<file path="config.mk">
export PLATFORM = ihp-sg13g2
export DESIGN_NAME = irq_pending_ctrl
export DESIGN_NICKNAME = d
export VERILOG_FILES = /design/src/rtl/irq_pkg.sv /design/src/rtl/req_capture.sv /design/src/rtl/irq_pending_ctrl.sv
export SDC_FILE = /design/constraint.sdc
export NUM_CORES = 1
export LEC_CHECK = 0
export ABC_AREA = 1
export BUFFER_PORTS_ARGS = -buffer_cell sg13g2_buf_2
export CAP_MARGIN = 10
export CORE_AREA = 20 20 83 86
export CTS_CLUSTER_DIAMETER = 60
export DETAILED_ROUTE_END_ITERATION = 12
export DIE_AREA = 0 0 103 106
export PLACE_DENSITY = 0.58
export SLEW_MARGIN = 10
export SYNTH_ARGS = -nofsm -noshare
export SYNTH_HDL_FRONTEND = slang
export SYNTH_SLANG_ARGS = --single-unit
</file>
<file path="constraint.sdc">
create_clock -name clk -period 0.9 [get_ports clk]
set_input_delay 0.225 -clock clk [delete_from_list [all_inputs] [get_ports clk]]
set_output_delay 0.225 -clock clk [all_outputs]
set_load 0.1 [all_outputs]
</file>
<file path="src/rtl/irq_pkg.sv">
// Shared constants and FSM state type for the pending-interrupt controller.
package irq_pkg;

    localparam int NUM_CH = 4;
    localparam int ID_W   = 2;
    localparam int CNT_W  = 8;

    typedef enum logic [1:0] {
        IDLE  = 2'd0,
        OFFER = 2'd1,
        GAP   = 2'd2
    } irq_state_t;

endpackage

</file>
<file path="src/rtl/req_capture.sv">
// Request capture: registers raw requests and maintains the pending and overrun vectors.
// IRQ_EDGE_EN selects rising-edge capture with overrun detection; otherwise level capture.
module req_capture
    import irq_pkg::*;
(
    input  logic              clk,
    input  logic              rst_n,
    input  logic [NUM_CH-1:0] req,
    input  logic [NUM_CH-1:0] clr,
    input  logic              clr_ovf,
    output logic [NUM_CH-1:0] pend,
    output logic [NUM_CH-1:0] ovf
);

    logic [NUM_CH-1:0] set_ev;
    logic [NUM_CH-1:0] ovf_set;

`ifdef IRQ_EDGE_EN
    logic [NUM_CH-1:0] req_q;

    always_ff @(posedge clk or negedge rst_n) begin
        if (!rst_n) begin
            req_q <= '0;
        end else begin
            req_q <= req;
        end
    end

    assign set_ev  = req & ~req_q;
    // A fresh edge on an already-pending channel that is not being served is lost.
    assign ovf_set = set_ev & pend & ~clr;
`else
    assign set_ev  = req;
    assign ovf_set = '0;
`endif

    // Set wins over clear; a new overrun wins over clr_ovf.
    always_ff @(posedge clk or negedge rst_n) begin
        if (!rst_n) begin
            pend <= '0;
            ovf  <= '0;
        end else begin
            pend <= set_ev | (pend & ~clr);
            ovf  <= ovf_set | (clr_ovf ? '0 : ovf);
        end
    end

endmodule

</file>
<file path="src/rtl/irq_pending_ctrl.sv">
// Pending-request hand-off stage around an external 4-to-2 priority encoder.
// Optional macro IRQ_EDGE_EN switches request capture from level to rising edge.
module irq_pending_ctrl
    import irq_pkg::*;
#(
    parameter int TIMEOUT = 15
) (
    input  logic              clk,
    input  logic              rst_n,
    input  logic [NUM_CH-1:0] req,
    output logic [NUM_CH-1:0] pend,
    input  logic [ID_W-1:0]   enc_b,
    input  logic              enc_v,
    output logic              irq_valid,
    output logic [ID_W-1:0]   irq_id,
    input  logic              irq_ready,
    output logic [NUM_CH-1:0] ovf,
    input  logic              clr_ovf,
    output logic              timeout
);

    localparam logic [CNT_W-1:0] TO_LAST = CNT_W'(TIMEOUT - 1);

    // Handshake: an offer (irq_valid=1) holds irq_id stable until irq_ready is seen
    // high on a rising edge; that edge is the accept and the offer drops the next cycle.
    irq_state_t        state, state_nxt;
    logic [CNT_W-1:0]  cnt, cnt_nxt;
    logic [ID_W-1:0]   id_q, id_nxt;
    logic              accept;
    logic [NUM_CH-1:0] clr_vec;

    req_capture u_req_capture (
        .clk     (clk),
        .rst_n   (rst_n),
        .req     (req),
        .clr     (clr_vec),
        .clr_ovf (clr_ovf),
        .pend    (pend),
        .ovf     (ovf)
    );

    assign clr_vec = accept ? (NUM_CH'(1) << id_q) : '0;
    assign irq_id  = id_q;

    always_ff @(posedge clk or negedge rst_n) begin
        if (!rst_n) begin
            state <= IDLE;
            cnt   <= '0;
            id_q  <= '0;
        end else begin
            state <= state_nxt;
            cnt   <= cnt_nxt;
            id_q  <= id_nxt;
        end
    end

    always_comb begin
        state_nxt = state;
        cnt_nxt   = cnt;
        id_nxt    = id_q;
        irq_valid = 1'b0;
        timeout   = 1'b0;
        accept    = 1'b0;
        case (state)
            IDLE: begin
                cnt_nxt = '0;
                if (enc_v) begin
                    id_nxt    = enc_b;
                    state_nxt = OFFER;
                end
            end
            OFFER: begin
                irq_valid = 1'b1;
                if (irq_ready) begin
                    accept    = 1'b1;
                    cnt_nxt   = '0;
                    state_nxt = GAP;
                end else if (TIMEOUT != 0 && cnt == TO_LAST) begin
                    // Withdraw without touching pend so the channel is offered again.
                    timeout   = 1'b1;
                    cnt_nxt   = '0;
                    state_nxt = GAP;
                end else begin
                    cnt_nxt = cnt + CNT_W'(1);
                end
            end
            GAP: begin
                state_nxt = IDLE;
            end
            default: begin
                state_nxt = IDLE;
            end
        endcase
    end

endmodule

</file>
Word level (Yosys, flattened, before mapping)
Cells that the tools add are included.
{"block": "word_totals", "reg_bits": 16, "inputBits": 11, "out_inout_bits": 12, "word_cells": 31}
{"block": "classes", "add_sub_neg": 1, "n_eq_ne": 4, "shift": 1, "n_mux": 14, "bitwise_logic": 3, "reduce_logical": 4}
{"operator": "8-bit 2-to-1 mux", "count": 2}
{"operator": "8-bit case mux with 2 select lines", "count": 1}
{"operator": "8-bit by 1-bit adder with 8-bit output (second input constant)", "count": 1}
{"operator": "8-bit by 4-bit == test with 1-bit output (second input constant)", "count": 1}
{"operator": "1-bit 2-to-1 mux", "count": 6}
{"operator": "2-bit 2-to-1 mux", "count": 3}
{"operator": "4-bit bitwise AND", "count": 1}
{"operator": "4-bit 2-to-1 mux", "count": 1}
{"operator": "4-bit NOT", "count": 1}
{"operator": "4-bit bitwise OR", "count": 1}
{"operator": "2-bit case mux with 2 select lines", "count": 1}
{"operator": "2-bit AND reduction", "count": 2}
{"operator": "1-bit by 2-bit left shift with 4-bit output (first input constant)", "count": 1}
{"operator": "3-bit inequality test (second input constant)", "count": 1}
{"operator": "2-bit by 1-bit == test with 1-bit output (second input constant)", "count": 1}
{"operator": "2-bit logical NOT", "count": 1}
{"operator": "2-bit inequality test (second input constant)", "count": 1}
{"operator": "2-bit nonzero test", "count": 1}

Longest topological paths before layout
Gate-level depths: netlist (run 1).
{"block": "depth", "depth_word": 6, "ltp_mapped": 7, "depth_no_buf": 7}

Hierarchy
Synthesis (run 1) repeated with hierarchy kept, for this count alone.
{"block": "hier_totals", "hier_cells": 101, "hier_area_um2": 1522.3}
{"module": "irq_pending_ctrl", "instances": 1, "cells_per_inst": 76, "area_each_um2": 1137.6}
{"module": "req_capture", "instances": 1, "cells_per_inst": 25, "area_each_um2": 384.7}

Worst setup path before layout (run 1)
Ideal clock, no wire load.
{"block": "synth_timing", "path_kind": "reg2out", "from": "register state[1]", "to": "output port timeout", "arrival_ps": 1372, "t_required_ps": 675, "slack_ps": -697, "stages_incl_launch_ff": 4, "path_cell_list": "dfrbpq_1 -> nor3_2 -> inv_1 -> nor3_1"}
{"block": "synth_via", "elab_chain_len": 2}
{"item": "from (decl)", "line_no": "irq_pending_ctrl.sv:26", "rtl": "irq_state_t state, state_nxt;"}
{"item": "from (signal assigned)", "line_no": "irq_pending_ctrl.sv:51", "rtl": "state <= state_nxt;"}
{"item": "2-bit by 1-bit == test with 1-bit output", "line_no": "irq_pending_ctrl.sv:64", "rtl": "case (state)"}
{"item": "1-bit 2-to-1 mux", "line_no": "irq_pending_ctrl.sv:64"}
{"item": "to (decl)", "line_no": "irq_pending_ctrl.sv:19", "rtl": "output logic timeout"}
Every way passes these cells.

Worst setup path in the final report (run 1)
{"block": "layout_timing", "from": "register cnt[4]", "to": "output port timeout"}
{"block": "layout_via", "elab_chain_len": 4}
{"item": "from (decl)", "line_no": "irq_pending_ctrl.sv:27", "rtl": "logic [CNT_W-1:0] cnt, cnt_nxt;"}
{"item": "from (signal assigned)", "line_no": "irq_pending_ctrl.sv:52", "rtl": "cnt <= cnt_nxt;"}
{"item": "8-bit by 4-bit == test with 1-bit output", "line_no": "irq_pending_ctrl.sv:78", "rtl": "end else if (TIMEOUT != 0 && cnt == TO_LAST) begin"}
{"item": "1-bit 2-to-1 mux", "line_no": "irq_pending_ctrl.sv:78"}
{"item": "1-bit 2-to-1 mux", "line_no": "irq_pending_ctrl.sv:74", "rtl": "if (irq_ready) begin"}
{"item": "1-bit 2-to-1 mux", "line_no": "irq_pending_ctrl.sv:64"}
Every way passes these cells.

==> flow_metrics.py, run 1 <==
metrics = {
    "sta": {
        "relSlewSlack_pct": 91.4,
        "setup_viol": 5,
        "period_share_pct": 117,
        "setup_ws_ns": -0.153,
        "max_freq_mhz": 950,
        "hold_violations": 0,
        "clock-skew-final_ns": 0.00521,
        "slew_violations": 0,
        "rsz0062_at_grt": "yes",
        "drv_fanout": 0,
        "worst_pin_slew_ns": 0.216,
        "min_period_ns": 1.05,
    },
    "global_routing": {
        "grt-ovfl-total": 0,
        "grt_usage_pct": 4.21,
        "first_global_vias": 827,
        "antenna_found_initial": 0,
        "grt_max_degree": 9,
        "grt_pass1_wl_mm": 4.69,
    },
    "yosys": {
        "yosys_register_bits": 16,
        "yosys_warnings": 1,
        "ys_types": 21,
        "netlist_area_um2": 1490,
        "synth_common_cells": "16 x dfrbpq_1, 15 x nand2_1, 13 x nor2_1",
        "avgSynthCellArea_um2": 15.0,
        "synth_top_area_share_pct": 52.7,
        "yosysTopAreaCell": "dfrbpq_1",
        "synthTopCellsByArea": "dfrbpq_1 53%, nand2_1 7.3%, nor2_1 6.3%",
        "synth_most_common_cell": "dfrbpq_1",
        "ys.flop_type": "dfrbpq_1",
        "yosysSeqAreaShare_pct": 52.7,
        "netlist_instances": 99,
    },
    "critical_path": {
        "start_kind": "flop",
        "r2r-end": "u_req_capture.pend[0]",
        "worst_r2r_path_depth": 6,
        "rrSetupSlack_ns": -0.03,
        "critPathKind": "flop to primary output",
        "worst_path_largest_cell_delay_ns": 0.21,
        "critical_path_arrival_ns": 0.83,
        "critPathLaunch": "cnt[4]",
        "worst_r2r_startpoint": "state[1]",
        "crit_fanout": 4,
        "endpoint_kind": "primary output",
        "cp_cell_sequence": "nor2_1 > nand2_1 > nor3_2 > buf_16",
        "cp.required_ns": 0.67,
        "crit_slowest_cell": "dfrbpq_1",
    },
    "clock_network": {
        "clkSinkCount": 16,
        "clockBufferDepth": 2,
        "cts_root_buf": "buf_2",
        "cts_tree": "done",
        "cts_max_level": 2,
        "cts_made_buffers": 5,
        "clkTransAtPathRegs_ns": 0.05,
        "clock_latency_ns": 0.19,
    },
    "status": {
        "violations": "negative setup slack",
        "outcome": "finished with violations",
    },
    "layout": {
        "area_delta_synth_final_pct": 32.9,
        "antennaDiodeCount": 0,
        "final_cells": 143,
        "final_layout_size_suffix_gt1_share_pct": 37.1,
        "final_util_pct": 52.4,
        "fin_nets": 153,
    },
    "floorplanning": {
        "ios": 23,
        "die_h_um": 106,
        "die_w_um": 103,
        "num_rows": 16,
        "dieArea_um2": 10900,
        "start_util_pct": 39.4,
        "design.core.area_um2": 3770,
        "taps": 0,
    },
    "run": {
        "max_cap_violations": 0,
    },
    "hold_path": {
        "hold_path.class": "input pin to flop",
        "whs_endpoint": "u_req_capture.pend[2]",
        "hp-start": "req[2]",
        "min_delay_path_depth": 2,
    },
    "placed_design": {
        "dp_hpwl_mm": 2.15,
        "port_buffers": 17,
        "gp_congestion": 0.526,
        "dp.cells": 128,
    },
    "pwr": {
        "leakagePower_uw": 0.122,
        "irDropWorstVdd_mv": 22.1,
        "power.density_nw_per_um2": 1260,
    },
    "detailed_routing": {
        "vias": 734,
        "drcViolationCount": 0,
        "wl_mm": 2.87,
        "first_iter_violations": 49,
        "drtAntennaViolNets": 0,
        "vias_per_cell": 5.13,
        "firstDrtPassIters": 2,
        "wl_per_cell_um": 20.1,
    },
}
## worst max-delay path, delay by kind of cell, from the launching register on
family | cells | cell delay, ns
AND/OR/NAND/NOR | 3 | 0.30
buffers and inverters | 1 | 0.13
flip-flops | 1 | 0.21
## registers in the layout (all words and copies together), names as in the netlist
signal              cells
irq_id                  2
cnt                     8
state                   2
u_req_capture.pend      4
## area by class of cell
type | instances | area, um2
inverter | 13 | 90.7
sequential | 16 | 793
tie | 4 | 29.0
clock buffer | 8 | 67.1
timing repair buffer | 37 | 381
fill | 228 | 1800
multi-input combinational | 65 | 617
## cell usage in the layout, fill, tap and decap left out
cell and count:
nand2_2 5, nor2_1 9, xnor2_1 2, a21oi_1 7
inv_1 6, buf_16 1, nor2_2 6, buf_1 18
nand3b_1 1, dfrbpq_1 11, mux2_1 1, inv_4 2
inv_2 5, nor3_2 3, o21ai_1 4, buf_4 4
nand3_1 4, nand2_1 13, nor3_1 1, tielo 4
buf_8 1, buf_2 21, nand2b_1 6, nand4_1 1
nor2b_1 2, dfrbpq_2 5
## per-layer routing
layer | share of wire [%] | up-vias | track usage, % | routed length (um)
Metal1 | - | 401 | - | -
Metal2 | 50 | 327 | 10.3 | 1420
Metal3 | 49 | 6 | 7.04 | 1400
Metal4 | 1.4 | 0 | 0 | 41
Metal5 | 0 | - | 0 | 0
## worst max-delay path by stage
stage / cells past startpoint / endpoint
after CTS: 5 / timeout
after floorplan: 3 / timeout
final: 4 / timeout
after global placement: 5 / timeout
after detailed placement: 5 / timeout
after global routing: 5 / timeout
## through the flow
stage          hold slack (ns)  area (um2)  setup TNS (ns)  total power, uW  setup slack [ns]
2_1_floorplan            0.280        1520          -0.862             1840            -0.252
3_3_place_gp             0.288        1800         -0.0679             2090           -0.0679
3_5_place_dp             0.296        1800         -0.0697             2100           -0.0697
4_1_cts                  0.187        1950          -0.751             2460            -0.172
5_1_grt                  0.171        1980          -0.800             2640            -0.242
6_report                 0.195        1980          -0.301             2500            -0.153
## timing repair
action	4_1_cts	5_1_grt
gates resized for setup	11	9
hold buffers	0	0
setup buffers	8	3
gates cloned	0	0
pin swaps	7	6
endpoints found under the setup margin	2	18
## cells by family after synthesis
| group | synth area share [%] |
|---|---|
| XOR/XNOR | 1.95 |
| other | 0.488 |
| buffers and inverters | 7.80 |
| multiplexers | 1.22 |
| AND/OR/NAND/NOR | 29.1 |
| AO/OA/AOI/OAI | 6.71 |
| flip-flops | 52.7 |
## where the power goes
part / switching (uW) / internal, uW
Sequential: 60.9 / 1150
Clock: 160 / 147
Combinational: 650 / 332
Power figures use the tool's default switching activity.
==> run 2: changes to the inputs <==
- ABC_AREA: 1 -> default
- CTS_CLUSTER_DIAMETER: 60 -> 50
- PLACE_DENSITY: 0.58 -> 0.56
==> run 2 against run 1 <==
The flow still finishes with violations (negative setup slack). Non-clock buffer count is 7 higher. Highest routed layer unchanged. Maximum frequency is 15% lower. Largest cell class unchanged. Sequential share of layout area is 1.1 points higher. Sequential power is 8% lower. Synthesized cell count is 18% lower. Setup slack worse by 0.18 ns. Routed wire length is 2.8% lower.
==> flow_metrics.py, run 2 <==
metrics = {
    "layout": {
        "final_cells": 128,
        "reg_top3": "cnt x8, u_req_capture.pend x4",
        "layout_commonest_cell": "buf_1",
        "largest_reg_flops": 8,
        "area_delta_synth_final_pct": 35.7,
        "fin_nets": 141,
        "top_register": "cnt",
        "final_layout_size_suffix_gt1_share_pct": 27.3,
        "antennaDiodeCount": 0,
        "final_cell_mix": "25 x buf_1, 19 x buf_2, 11 x dfrbpq_1",
    },
    "clock_network": {
        "cts_tree": "done",
        "cts_made_buffers": 5,
        "clkSinkCount": 16,
        "cts_max_level": 2,
        "clock_latency_ns": 0.18,
        "clockBufferDepth": 2,
        "clkTransAtPathRegs_ns": 0.05,
        "cts_root_buf": "buf_2",
        "hold_buffers": 0,
    },
    "detailed_routing": {
        "drtAntennaViolNets": 0,
        "wl_metal4_um": 43,
        "drcViolationCount": 0,
        "first_iter_violations": 37,
        "firstDrtPassIters": 4,
        "wl_mm": 2.79,
        "wl_metal2_mm": 1.65,
        "vias": 678,
        "vias_per_cell": 5.30,
        "wl_per_cell_um": 21.8,
        "wl_metal3_mm": 1.10,
    },
    "global_routing": {
        "grt_usage_pct": 3.84,
        "antenna_found_initial": 0,
        "first_global_vias": 721,
        "grtUsagemetal2_pct": 10.6,
        "metal4_usage_pct": 0,
        "grt_max_degree": 9,
        "top_usage_layer": "Metal2",
        "grt_pass1_wl_mm": 4.37,
        "grt-ovfl-total": 0,
        "grt_util_metal3_pct": 5.56,
    },
    "sta": {
        "hold_violations": 0,
        "timing.hold.ws_ns": 0.192,
        "setup_ws_ns": -0.333,
        "clock-skew-final_ns": 0.00613,
        "drv_fanout": 0,
        "slew_violations": 0,
        "max_freq_mhz": 811,
        "min_period_ns": 1.23,
        "rsz0062_at_grt": "yes",
        "relSlewSlack_pct": 91.3,
        "setup_viol": 7,
        "period_share_pct": 137,
        "worst_pin_slew_ns": 0.218,
    },
    "yosys": {
        "netlist_area_um2": 1420,
        "yosysTopAreaCell": "dfrbpq_1",
        "synth_common_cells": "16 x dfrbpq_1, 8 x o21ai_1, 7 x a21o_1, 7 x nand2_1",
        "netlist_instances": 81,
        "yosys_warnings": 1,
        "yosysSeqAreaShare_pct": 55.2,
        "ys.flop_type": "dfrbpq_1",
        "synth_most_common_cell": "dfrbpq_1",
        "ys_types": 24,
        "avgSynthCellArea_um2": 17.5,
        "synthTopCellsByArea": "dfrbpq_1 55%, a21o_1 6.3%, o21ai_1 5.1%",
        "yosys_register_bits": 16,
        "synth_top_area_share_pct": 55.2,
    },
    "critical_path": {
        "worst_path_largest_cell_delay_ns": 0.19,
        "crit_slowest_cell": "dfrbpq_1",
        "crit_fanout": 2,
        "cp_cell_sequence": "nor4_2 > nand4_1 > nor2_2 > buf_16",
        "critical_path_buf_inv_count": 1,
        "cp.required_ns": 0.67,
        "critical_path_arrival_ns": 1.01,
        "critical_path.top_delay_family": "simple AND/OR/NAND/NOR gates",
        "critPathKind": "flop to primary output",
        "start_kind": "flop",
        "endpoint_kind": "primary output",
    },
    "placed_design": {
        "port_buffers": 17,
        "gp_congestion": 0.488,
        "dpl_worst_slack_ns": -0.117,
        "dp_hpwl_mm": 2.12,
        "dp.cells": 117,
    },
    "pwr": {
        "irDropWorstVdd_mv": 7.64,
        "leakagePower_uw": 0.124,
        "power.density_nw_per_um2": 1070,
    },
    "run": {
        "max_cap_violations": 0,
    },
    "status": {
        "outcome": "finished with violations",
        "violations": "negative setup slack",
    },
    "floorplanning": {
        "die_h_um": 106,
        "taps": 0,
        "ios": 23,
        "start_util_pct": 37.6,
        "dieArea_um2": 10900,
        "num_rows": 16,
        "design.core.area_um2": 3770,
        "die_w_um": 103,
    },
    "hold_path": {
        "hold_path.class": "input pin to flop",
    },
}
## run 2: cell types whose count changed in the layout (fill, tap and decap cells not counted), moves of 4 or more
| cell | before | now |
|---|---|---|
| nor2_1 | 9 | 1 |
| nand2_1 | 13 | 6 |
| nand4_1 | 1 | 5 |
| a21oi_1 | 7 | 2 |
| buf_1 | 18 | 25 |
| inv_2 | 5 | 0 |
| nor2_2 | 6 | 1 |
| o21ai_1 | 4 | 8 |
| a21o_1 | 0 | 7 |
## run 2: kinds of logic after synthesis
family	count (synthesis)	share of synthesized area, %
XOR/XNOR	2	2.05
other	1	0.512
buffers and inverters	10	4.60
AND/OR/NAND/NOR	32	22.1
flip-flops	16	55.2
multiplexers	1	1.28
AO/OA/AOI/OAI	19	14.2
## run 2: timing repair
item / CTS / global route
endpoints found under the setup margin: 9 / 14
resized for setup: 6 / 4
hold endpoints to repair: 0 / 0
cloned: 0 / 0
pin swaps: 6 / 6
setup buffers: 9 / 5
## run 2: final cells by class
class	count	area [um2]
Inverter	5	27.2
Multi-Input combinational cell	54	570
Sequential cell	16	793
Tie cell	4	29.0
Fill cell	236	1850
Clock buffer	5	45.4
Timing Repair Buffer	44	461
## run 2: stage by stage
stage / utilization, % / TNS [ns] / power, uW / cell area [um2]
global route: 51.0 / -1.33 / 2130 / 1930
global placement: 47.2 / -0.128 / 1710 / 1780
detailed placement: 47.2 / -0.203 / 1720 / 1780
CTS: 50.9 / -1.25 / 2030 / 1920
floorplan: - / -3.32 / 1540 / 1440
finish: 51.0 / -0.527 / 2050 / 1930
## run 2: path summary, 6_finish.rpt
check                                            from                     to  slack, ns  depth (start not counted)
max in group asynchronous                       rst_n                 cnt[3]       0.48                          2
worst max register to register                 cnt[4]                 cnt[0]      -0.05                          5
worst min register to register  u_req_capture.pend[0]  u_req_capture.pend[0]       0.30                          2
worst min-delay path                           req[0]  u_req_capture.pend[0]       0.19                          2
worst max-delay path                           cnt[4]                timeout      -0.33                          4
min in group asynchronous                       rst_n               state[1]       0.30                          1
## run 2: where the power goes
part | total [uW] | internal, uW | switching, uW
Sequential | 1110 | 1070 | 44.5
Combinational | 680 | 243 | 437
Clock | 264 | 110 | 154
Total | 2050 | 1420 | 636
## run 2: per-layer routing
metal / part of all wire, % / up-vias
Metal3: 39 / 12
Metal2: 59 / 283
Metal5: 0 / -
Metal1: - / 383
Metal4: 1.5 / 0
==> run 3: changes to the inputs <==
- CELL_PAD_IN_SITES_DETAIL_PLACEMENT: default -> 1
- CELL_PAD_IN_SITES_GLOBAL_PLACEMENT: default -> 2
- CORE_AREA: 20 20 83 86 -> default
- CORE_MARGIN: default -> 20
- CORE_UTILIZATION: default -> 33
- DIE_AREA: 0 0 103 106 -> default
- PLACE_DENSITY: 0.56 -> 0.75
==> run 3 against run 2 <==
Clock skew shrank 0.0011 ns. Die area grew 2.1%. Clock power grew 2%. Utilization shrank 1.7 points. Global-route usage grew 0.44 points. Highest routed layer unchanged. Cell area grew 1.0%. Register-to-register slack lost 0.10 ns. The run still ends with negative setup slack unresolved. Sequential cell count is the same. Largest power group unchanged. Critical path type unchanged. Cell count grew 2.3%. Sequential power is essentially flat. Maximum frequency grew 1.1%. Non-clock buffer count grew 3.
==> flow_metrics.py, run 3 (same netlist as run 2, synthesis figures left out) <==
metrics = {
    "status": {
        "outcome": "finished with violations",
        "violations": "negative setup slack",
    },
    "critical_path": {
        "endpoint_kind": "primary output",
        "critical_path.endpoint": "timeout",
        "cp.required_ns": 0.67,
        "critPathLaunch": "cnt[5]",
        "worst_r2r_startpoint": "cnt[5]",
        "r2r-end": "state[1]",
        "worst_r2r_path_depth": 7,
        "critPathKind": "flop to primary output",
        "crit_fanout": 2,
        "rrSetupSlack_ns": -0.15,
        "start_kind": "flop",
        "critical_path_arrival_ns": 0.99,
    },
    "layout": {
        "layout_commonest_cell": "buf_1",
        "multi_input_area_um2": 568,
        "final_layout_size_suffix_gt1_share_pct": 30.5,
        "area_delta_synth_final_pct": 37.1,
        "final_util_pct": 49.3,
        "antennaDiodeCount": 0,
        "final_cell_mix": "25 x buf_1, 22 x buf_2, 9 x dfrbpq_1",
        "final_area_um2": 1950,
        "reg_top3": "cnt x8, u_req_capture.pend x4",
        "largest_reg_flops": 8,
        "num-fill-cells": 277,
        "ff_latch_area_um2": 797,
        "top_register": "cnt",
        "fin_nets": 144,
    },
    "clock_network": {
        "clkSinkCount": 16,
        "cts_tree": "done",
        "cts_max_level": 2,
        "cts_made_buffers": 5,
        "clockBufferDepth": 2,
        "cts_root_buf": "buf_2",
        "hold_buffers": 0,
        "clkTransAtPathRegs_ns": 0.05,
        "clock_latency_ns": 0.19,
    },
    "sta": {
        "drv_fanout": 0,
        "max_freq_mhz": 820,
        "hold_violations": 0,
        "worst_pin_slew_ns": 0.247,
        "clock-skew-final_ns": 0.00506,
        "setup_ws_ns": -0.319,
        "setup_viol": 12,
        "relSlewSlack_pct": 90.1,
        "period_share_pct": 135,
        "min_period_ns": 1.22,
        "rsz0062_at_grt": "yes",
        "slew_violations": 0,
    },
    "floorplanning": {
        "num_rows": 16,
        "die_h_um": 106,
        "design.core.area_um2": 3950,
        "die_w_um": 106,
        "ios": 23,
        "dieArea_um2": 11100,
        "taps": 0,
        "start_util_pct": 35.9,
    },
    "global_routing": {
        "grt_pass1_wl_mm": 4.90,
        "grt_usage_pct": 4.28,
        "first_global_vias": 811,
        "grt_max_degree": 9,
        "antenna_found_initial": 0,
        "grt-ovfl-total": 0,
    },
    "pwr": {
        "power_uw": 2070,
        "power.density_nw_per_um2": 1060,
        "irDropWorstVdd_mv": 7.01,
        "leakagePower_uw": 0.126,
    },
    "detailed_routing": {
        "highest_layer": "Metal4",
        "wl_metal2_mm": 1.79,
        "wl_metal3_mm": 1.25,
        "drtAntennaViolNets": 0,
        "wl_mm": 3.09,
        "vias_per_cell": 5.41,
        "first_iter_violations": 12,
        "firstDrtPassIters": 4,
        "vias": 709,
        "wl_per_cell_um": 23.6,
        "drcViolationCount": 0,
        "wl_metal4_um": 46,
    },
    "hold_path": {
        "hold_path.class": "input pin to flop",
    },
    "placed_design": {
        "port_buffers": 17,
        "dp_hpwl_mm": 2.41,
        "gp_congestion": 0.484,
        "dpl_cell_area_um2": 1800,
    },
    "run": {
        "max_cap_violations": 0,
    },
}
## run 3: worst max-delay path, cell delays in order (launching register included)
cell and delay (ns):
dfrbpq_2 0.19, nor4_2 0.17, nand4_1 0.19, nor2_2 0.14, buf_16 0.12
## run 3: through the flow
step                instances  TNS (ns)  setup WS (ns)  hold WS (ns)
finish                    131     -1.27         -0.319         0.190
global route              131     -2.15         -0.400         0.158
CTS                       129     -1.65         -0.335         0.179
detailed placement        119    -0.281         -0.135         0.302
global placement          119    -0.105         -0.104         0.289
floorplan                  84     -3.32         -0.514         0.291
## run 3: per-layer routing
metal   up-vias  track usage (%)
Metal1      388                -
Metal2      310             11.0
Metal3       11             6.68
Metal4        0                0
Metal5        -                0
## run 3: cell type report
type | count | area share [%]
clock buffer | 5 | 2.33
inverter | 5 | 1.40
multi-input combinational | 54 | 29.2
sequential | 16 | 41.0
tie | 4 | 1.49
timing repair buffer | 47 | 24.6
## run 3: worst min path at each step
stage	to	startpoint	depth (start not counted)
floorplan	cnt[2]	cnt[2]	2
global placement	u_req_capture.pend[0]	u_req_capture.pend[0]	2
detailed placement	u_req_capture.pend[0]	u_req_capture.pend[0]	2
CTS	u_req_capture.pend[0]	req[0]	2
global route	u_req_capture.pend[2]	req[2]	2
finish	u_req_capture.pend[0]	req[0]	2
## run 3: where the power goes
group | switching [uW] | internal, uW | total, uW
combinational | 434 | 250 | 685
clock | 160 | 110 | 270
sequential | 49.1 | 1060 | 1110
## run 3: what timing repair did
action / in CTS / in global routing
setup buffers: 6 / 5
setup endpoints to repair: 10 / 15
gates resized for setup: 6 / 10
pin swaps: 6 / 9
hold endpoints to repair: 0 / 0
